[src/rtl/mul_pkg.sv]
// Shared types and defaults for the execute-stage multiply controller.
package mul_pkg;

  typedef enum logic [2:0] {
    OP_NOP   = 3'd0,
    OP_MULT  = 3'd1,
    OP_MULTU = 3'd2,
    OP_MFHI  = 3'd3,
    OP_MFLO  = 3'd4,
    OP_MTHI  = 3'd5,
    OP_MTLO  = 3'd6
  } mul_op_t;

  typedef enum logic {IDLE = 1'b0, BUSY = 1'b1} mul_state_t;

  localparam int MUL_LATENCY_DEF = 7;

endpackage

[src/rtl/e_mul_signfix.sv]
// Conditional 64-bit two's-complement negate; used for operand magnitudes and result sign.
module e_mul_signfix (
  input  logic        neg,
  input  logic [63:0] data,
  output logic [63:0] result
);

  assign result = neg ? (~data + 64'd1) : data;

endmodule

[src/rtl/e_mul_ctrl.sv]
// HI/LO owner and sequencer for the pipelined unsigned multiplier; one multiply in flight.
//   state | meaning
//   IDLE  | no multiply outstanding, all ops accepted
//   BUSY  | multiply in flight, every non-NOP op stalls
import mul_pkg::*;

module e_mul_ctrl #(
  parameter int MUL_LATENCY = MUL_LATENCY_DEF,
  parameter int CNT_W       = 3
) (
  input  logic        clock,
  input  logic        n_rst,
  input  logic        i_valid,
  input  logic [2:0]  i_op,
  input  logic [31:0] i_data_A,
  input  logic [31:0] i_data_B,
  output logic        o_stall,
  output logic        o_rd_valid,
  output logic [31:0] o_rd_data,
  output logic        o_mul_start,
  output logic [31:0] o_mul_A,
  output logic [31:0] o_mul_B,
  input  logic        i_mul_done,
  input  logic [31:0] i_mul_Hi,
  input  logic [31:0] i_mul_Lo,
  output logic        o_busy,
  output logic        o_err
);

  localparam logic [CNT_W-1:0] CNT_LAT = CNT_W'(MUL_LATENCY);

  mul_state_t       state, state_nxt;
  logic [CNT_W-1:0] cnt, cnt_nxt;
  logic             neg_flag, neg_nxt;
  logic             late, late_nxt;
  logic [31:0]      hi, lo, hi_nxt, lo_nxt;
  logic             rd_valid_nxt, err_nxt;
  logic [31:0]      rd_data_nxt;

  mul_op_t          op;
  logic             is_op, is_mul, accept, cnt_at_lat;
  logic             a_neg, b_neg;
  logic [63:0]      mag_a, mag_b, res;
  logic             unused_mag_hi;

  // Opcodes 0 and 7 fall through as NOP and never stall.
  always_comb begin
    op     = mul_op_t'(i_op);
    is_op  = 1'b0;
    is_mul = 1'b0;
    case (op)
      OP_MULT, OP_MULTU:                  begin is_op = 1'b1; is_mul = 1'b1; end
      OP_MFHI, OP_MFLO, OP_MTHI, OP_MTLO: is_op = 1'b1;
      default:                            ;
    endcase
  end

  assign o_stall     = i_valid && is_op && (state == BUSY);
  assign accept      = i_valid && is_op && (state == IDLE);
  assign o_mul_start = accept && is_mul;
  assign o_busy      = (state == BUSY);
  assign cnt_at_lat  = (cnt == CNT_LAT);

  assign a_neg = (op == OP_MULT) && i_data_A[31];
  assign b_neg = (op == OP_MULT) && i_data_B[31];

  e_mul_signfix u_mag_a (.neg(a_neg), .data({32'd0, i_data_A}), .result(mag_a));
  e_mul_signfix u_mag_b (.neg(b_neg), .data({32'd0, i_data_B}), .result(mag_b));
  e_mul_signfix u_res   (.neg(neg_flag), .data({i_mul_Hi, i_mul_Lo}), .result(res));

  assign o_mul_A       = mag_a[31:0];
  assign o_mul_B       = mag_b[31:0];
  assign unused_mag_hi = ^{mag_a[63:32], mag_b[63:32]};

  always_comb begin
    state_nxt    = state;
    cnt_nxt      = cnt;
    neg_nxt      = neg_flag;
    late_nxt     = late;
    hi_nxt       = hi;
    lo_nxt       = lo;
    rd_valid_nxt = 1'b0;
    rd_data_nxt  = o_rd_data;
    err_nxt      = 1'b0;
    case (state)
      IDLE: begin
        if (i_mul_done) err_nxt = 1'b1;
        if (accept) begin
          case (op)
            OP_MULT, OP_MULTU: begin
              state_nxt = BUSY;
              cnt_nxt   = CNT_W'(1);
              neg_nxt   = (op == OP_MULT) && (i_data_A[31] ^ i_data_B[31]);
              late_nxt  = 1'b0;
            end
            OP_MFHI: begin rd_valid_nxt = 1'b1; rd_data_nxt = hi; end
            OP_MFLO: begin rd_valid_nxt = 1'b1; rd_data_nxt = lo; end
            OP_MTHI: hi_nxt = i_data_A;
            OP_MTLO: lo_nxt = i_data_A;
            default: ;
          endcase
        end
      end
      BUSY: begin
        if (!cnt_at_lat) cnt_nxt = cnt + 1'b1;
        if (i_mul_done) begin
          {hi_nxt, lo_nxt} = res;
          state_nxt        = IDLE;
          if (!cnt_at_lat) err_nxt = 1'b1;
        end else if (cnt_at_lat && !late) begin
          // Report a missing done once, then keep waiting with the counter saturated.
          err_nxt  = 1'b1;
          late_nxt = 1'b1;
        end
      end
      default: state_nxt = IDLE;
    endcase
  end

  always_ff @(posedge clock or negedge n_rst) begin
    if (!n_rst) begin
      state      <= IDLE;
      cnt        <= '0;
      neg_flag   <= 1'b0;
      late       <= 1'b0;
      hi         <= '0;
      lo         <= '0;
      o_rd_valid <= 1'b0;
      o_rd_data  <= '0;
      o_err      <= 1'b0;
    end else begin
      state      <= state_nxt;
      cnt        <= cnt_nxt;
      neg_flag   <= neg_nxt;
      late       <= late_nxt;
      hi         <= hi_nxt;
      lo         <= lo_nxt;
      o_rd_valid <= rd_valid_nxt;
      o_rd_data  <= rd_data_nxt;
      o_err      <= err_nxt;
    end
  end

endmodule

[config.mk]
export PLATFORM = ihp-sg13g2
export DESIGN_NAME = e_mul_ctrl
export DESIGN_NICKNAME = d
export VERILOG_FILES = /design/src/rtl/mul_pkg.sv /design/src/rtl/e_mul_signfix.sv /design/src/rtl/e_mul_ctrl.sv
export SDC_FILE = /design/constraint.sdc
export NUM_CORES = 1
export LEC_CHECK = 0
export BUFFER_PORTS_ARGS = -buffer_cell sg13g2_buf_2
export CAP_MARGIN = 20
export CORE_MARGIN = 20
export CORE_UTILIZATION = 40
export CTS_CLUSTER_DIAMETER = 150
export CTS_CLUSTER_SIZE = 4
export DETAILED_ROUTE_END_ITERATION = 7
export PLACE_DENSITY = 0.64
export REMOVE_ABC_BUFFERS = 1
export SETUP_SLACK_MARGIN = 0.15
export SLEW_MARGIN = 15
export SYNTH_ARGS = -nofsm -noshare
export SYNTH_HDL_FRONTEND = slang
export SYNTH_HIERARCHICAL = 1
export SYNTH_SLANG_ARGS = --single-unit
[constraint.sdc]
create_clock -name clock -period 1.77 [get_ports clock]
set_input_delay 0 -clock clock [delete_from_list [all_inputs] [get_ports clock]]
set_output_delay 0 -clock clock [all_outputs]
set_load 0.005 [all_outputs]
After elaboration in Yosys (flattened, before gate mapping)
Cells that the tools add are included.

Add/sub/neg operators: 4. Equal/unequal tests: 15. Mux-type cells: 34. Bitwise logic cells: 5. Reductions and logical operators: 19.

Operator list (count): $mux W32 (8); $pmux W32 S2 (3); $add A32 B1 Y32 const B (2); $add A64 B1 Y64 const B (1); $mux W64 (1); $not A32 Y32 (2); $not A64 Y64 (1); $mux W1 (15); $reduce_and A3 Y1 (5); $eq A3 B3 Y1 const B (4); $mux W3 (3); $logic_and A1 B1 Y1 (8); $ne A2 B1 Y1 const B (4); $ne A2 B2 Y1 const B (4); $eq A3 B2 Y1 const B (2); $pmux W1 S2 (3); $pmux W3 S2 (1); $reduce_or A6 Y1 (1); $reduce_and A4 Y1 (1); $reduce_or A2 Y1 (2); $add A3 B1 Y3 const B (1); $eq A3 B1 Y1 const B (1); $reduce_bool A2 Y1 (1); $logic_not A1 Y1 (1); 2 further kinds (2).

Bits in registers: 104.

Depth between registers and ports, before layout
Word-level depth: 7. Depth in mapped cells: 10.

Cells and area by module
The synthesis kept the hierarchy.

Modules (own cells, without submodules): e_mul_ctrl (times used 1, cells an instance 471, area an instance 10071.7 um^2); e_mul_signfix (times used 3, cells an instance 228, area an instance 2534.7 um^2).

Worst setup path before layout
No wires, ideal clock.

Path type: in2reg. From: in i_mul_Lo[1]. To: reg hi[21]. Library setup time: 0.121 ns. Arrival time: 1.124 ns. Data required time: 1.649 ns. Path slack: 0.525 ns. Stages: 10. Path buffers: 3. Cells stage by stage: or4_1 buf_4 nor4_2 nand3_1 buf_4 buf_8 o21ai_1 xnor2_1 a21oi_1 a21oi_2.

Cells in the longest elaborated chain, start to end: 5.

RTL lines: from (decl) (line e_mul_ctrl.sv:25) `input logic [31:0] i_mul_Lo,`; $not A64 Y64 (line e_mul_signfix.sv:8) `assign result = neg ? (~data + 64'd1) : data;`; $add A64 B1 Y64 (line e_mul_signfix.sv:8); $mux W64 (line e_mul_signfix.sv:8); via res[53] (line e_mul_ctrl.sv:43) `logic [63:0] mag_a, mag_b, res;`; $mux W32 (line e_mul_ctrl.sv:106) `if (i_mul_done) begin`; $pmux W32 S2 (line e_mul_ctrl.sv:85) `case (state)`; to (signal assigned) (line e_mul_ctrl.sv:136) `hi <= hi_nxt;`; to (decl) (line e_mul_ctrl.sv:36) `logic [31:0] hi, lo, hi_nxt, lo_nxt;`.

The timed path passes the listed nets, and every way through them passes these cells. The select of a mux whose other input is x is not followed. A chain may end at the register's enable or synchronous reset.

Worst setup path after layout
From: in i_data_A[20]. To: out o_mul_A[30].

Cells in the longest elaborated chain, start to end: 3.

RTL lines: from (decl) (line e_mul_ctrl.sv:15) `input logic [31:0] i_data_A,`; $not A32 Y32 (line e_mul_signfix.sv:8); $add A32 B1 Y32 (line e_mul_signfix.sv:8); $mux W32 (line e_mul_signfix.sv:8); to (decl) (line e_mul_ctrl.sv:21) `output logic [31:0] o_mul_A,`.

Every way passes these cells.

==> results by group <==
Worst setup path
  • Reg2Reg Depth: 6
  • RR Startpoint: o_busy
  • Crit path cell chain: dlygate4sd3_1, buf_2, or4_1, nor4_2, nand3_1, buf_2, o21ai_1, xnor2_1, buf_2
  • Crit path buffers/inverters: 4
  • Crit path depth: 9
  • CP dominant cell by count: buf_2
  • CP arrival: 1.49 ns
  • Slowest-stage cell, CP: dlygate4sd3_1
  • Startpoint class of the critical path: input port
  • WP data required: 1.77 ns
  • Crit. End Element: output pin
  • Crit path max fanout: 5
  • CP max stage delay: 0.36 ns
  • Worst reg2reg endpoint: lo[26]
  • Critical path's top delay family: buffers and inverters
  • Worst setup path class: input port to output pin
  • Reg-to-reg setup timing slack: 0.29 ns

Logic synthesis
  • Synth Warn #: 6
  • Synthesized area: 14800 um2
  • Cells after Synth: 898
  • Mean Syn Cell Area: 16.5 um2

Finish
  • Area Overhead vs Synth: 19.3%
  • Fraction of layout cells with a size suffix above 1: 0.335
  • Fin cells: 1217
  • Ant. Diodes: 0
  • Util after Layout: 0.487
  • Final #Nets: 1346

Route
  • ANT nets after route: 0
  • Drt drc: 0
  • Vias: 7363
  • Initial DRC count: 350
  • Avg WL per Cell: 30.0 um
  • Final wirelength: about 37000 um
  • TritonRoute pass-1 iters: 5
  • Vias per inst: 6.05

Global route
  • Total congestion overflow: 0
  • Vias in the first global route: ~7600
  • First-pass GRT wire length: around 54000 um
  • Pin count of the biggest net entering global routing: 17
  • GRT Total Usage: 0.0873
  • Initial antenna violation count: 0

Worst hold path
  • Worst min-delay path endpoint: lo[30]
  • Worst Min Path Start: i_mul_Lo[30]
  • Worst hold path class: input port to flop
  • Hold Crit Depth: 4

Clock tree
  • Post CTS Setup Buffer Count: 0
  • Worst skew pair latency: 0.30 ns
  • CTS tree: built
  • CTS max path bufs: 2
  • H-tree levels: 4
  • Num CTS Buffers: 17
  • Clock Tree Root: buf_8
  • Clock transition at path regs: roughly 0.03 ns
  • TritonCTS sink count: around 100

Pwr
  • P per Cell Area: 505 nW/um2
  • Peak VDD IR: around 5.8 mV
  • P_leak: 1270 nW

STA
  • Pins over their slew limit: 0
  • Crit share post-route: 0.844
  • Worst Clk Skew: 0.00308 ns
  • Achievable frequency: about 670 MHz
  • Hold slack: between 0.009 and 0.01 ns
  • Slew @ Worst Pin: 0.552 ns
  • Final-report hold violation count: 0
  • Max-fanout violation count: 1
  • Setup violators final: 0
  • Clock period minus worst slack: 1.49 ns
  • RSZ-0062 raised after global routing: no
  • Slew headroom: 0.780

Outcome
  • Run status: finished, violations left
  • Failing checks: max-fanout violations

Floorplan
  • Initial Util: 0.408
  • Die Span X: 232 um
  • Die area: 54000 um2
  • Tapcells inserted: 0
  • Row count: 50
  • Die Ht: ~230 um
  • Total core area: 36300 um2
  • I/O pin total: between 200 and 250

Place
  • Port-buffer cells: 235
  • Inst Count DP: 1173
  • Routability cong.: 0.628
  • DP HPWL: a little over 30000 um

Job
  • Max_cap viols: 0
==> layout make-up <==
type,count,area (um2)
multi-input cells,722,8460
clock inverters,8,43.5
inverters,4,21.8
repair buffers,362,3300
fillers,2186,18600
flip-flops and latches,104,5090
clock buffers,17,749
==> registers in the layout, summed over array words and instances (netlist names) <==
signal      cells
late            1
hi             32
neg_flag        1
o_rd_valid      1
o_err           1
lo             32
o_busy          1
o_rd_data      32
cnt             3
==> worst max path at each step <==
| stage | end | startpoint |
|---|---|---|
| finish | o_mul_A[30] | i_data_A[20] |
| global placement | hi[24] | i_mul_Lo[10] |
| global route | lo[26] | o_busy |
| floorplan | hi[0] | o_busy |
| detailed placement | hi[3] | i_mul_Lo[10] |
| CTS | o_mul_A[31] | i_data_A[14] |
==> worst reg2reg max path, stage by stage (launching register included) <==
cell and delay, ns:
dfrbpq_1 0.20, nand2b_2 0.16, o21ai_1 0.47, buf_2 0.28, buf_4 0.16, nor2_2 0.04, a21oi_2 0.05
==> per-layer routing <==
layer   routed length [um]  up-vias  part of all wire  global-route usage
Metal4                 723        0             0.020                   0
Metal5                   0        -                 0                   0
Metal2               17600     3434              0.48               0.196
Metal1                   -     3802                 -                   -
Metal3               18300      127              0.50               0.157
==> placed cells by master, fill, tap and decap left out, types with 9 or more instances in the layout <==
master / n
or3_1: 9
xnor2_1: 127
nand2_1: 48
o21ai_1: 96
inv_1: 12
a21oi_1: 70
nand2b_1: 10
a21oi_2: 61
nand3_1: 15
buf_2: 252
buf_16: 16
dlygate4sd3_1: 19
dfrbpq_1: 104
or2_1: 41
nor2_1: 28
nor2_2: 57
or4_1: 22
buf_1: 86
nor2b_1: 32
mux2_1: 59
==> per-stage QoR <==
step	setup WS, ns	instance area, um2	power (mW)	setup TNS, ns
after floorplan	-2.43	13600	5.96	-164.58
after global placement	0.158	16600	6.82	0
after detailed placement	0.0712	16600	6.86	0
after CTS	0.224	17700	8.99	0
after global routing	0.172	17700	9.36	0
final	0.276	17700	8.92	0
==> report_power, final <==
part / total (mW) / switching, mW / internal [mW]
sequential: 4.65 / 0.350 / 4.30
clock: 2.09 / 0.717 / 1.37
combinational: 2.18 / 1.01 / 1.17
total: 8.92 / 2.07 / 6.85
==> what timing repair did <==
| action | in CTS | in global routing |
|---|---|---|
| setup endpoints to repair | 0 | 4 |
| gates resized for setup | 0 | 2 |
| hold buffers | 18 | 1 |
| endpoints found under the hold margin | 26 | 1 |
Power figures use the tool's default switching activity.
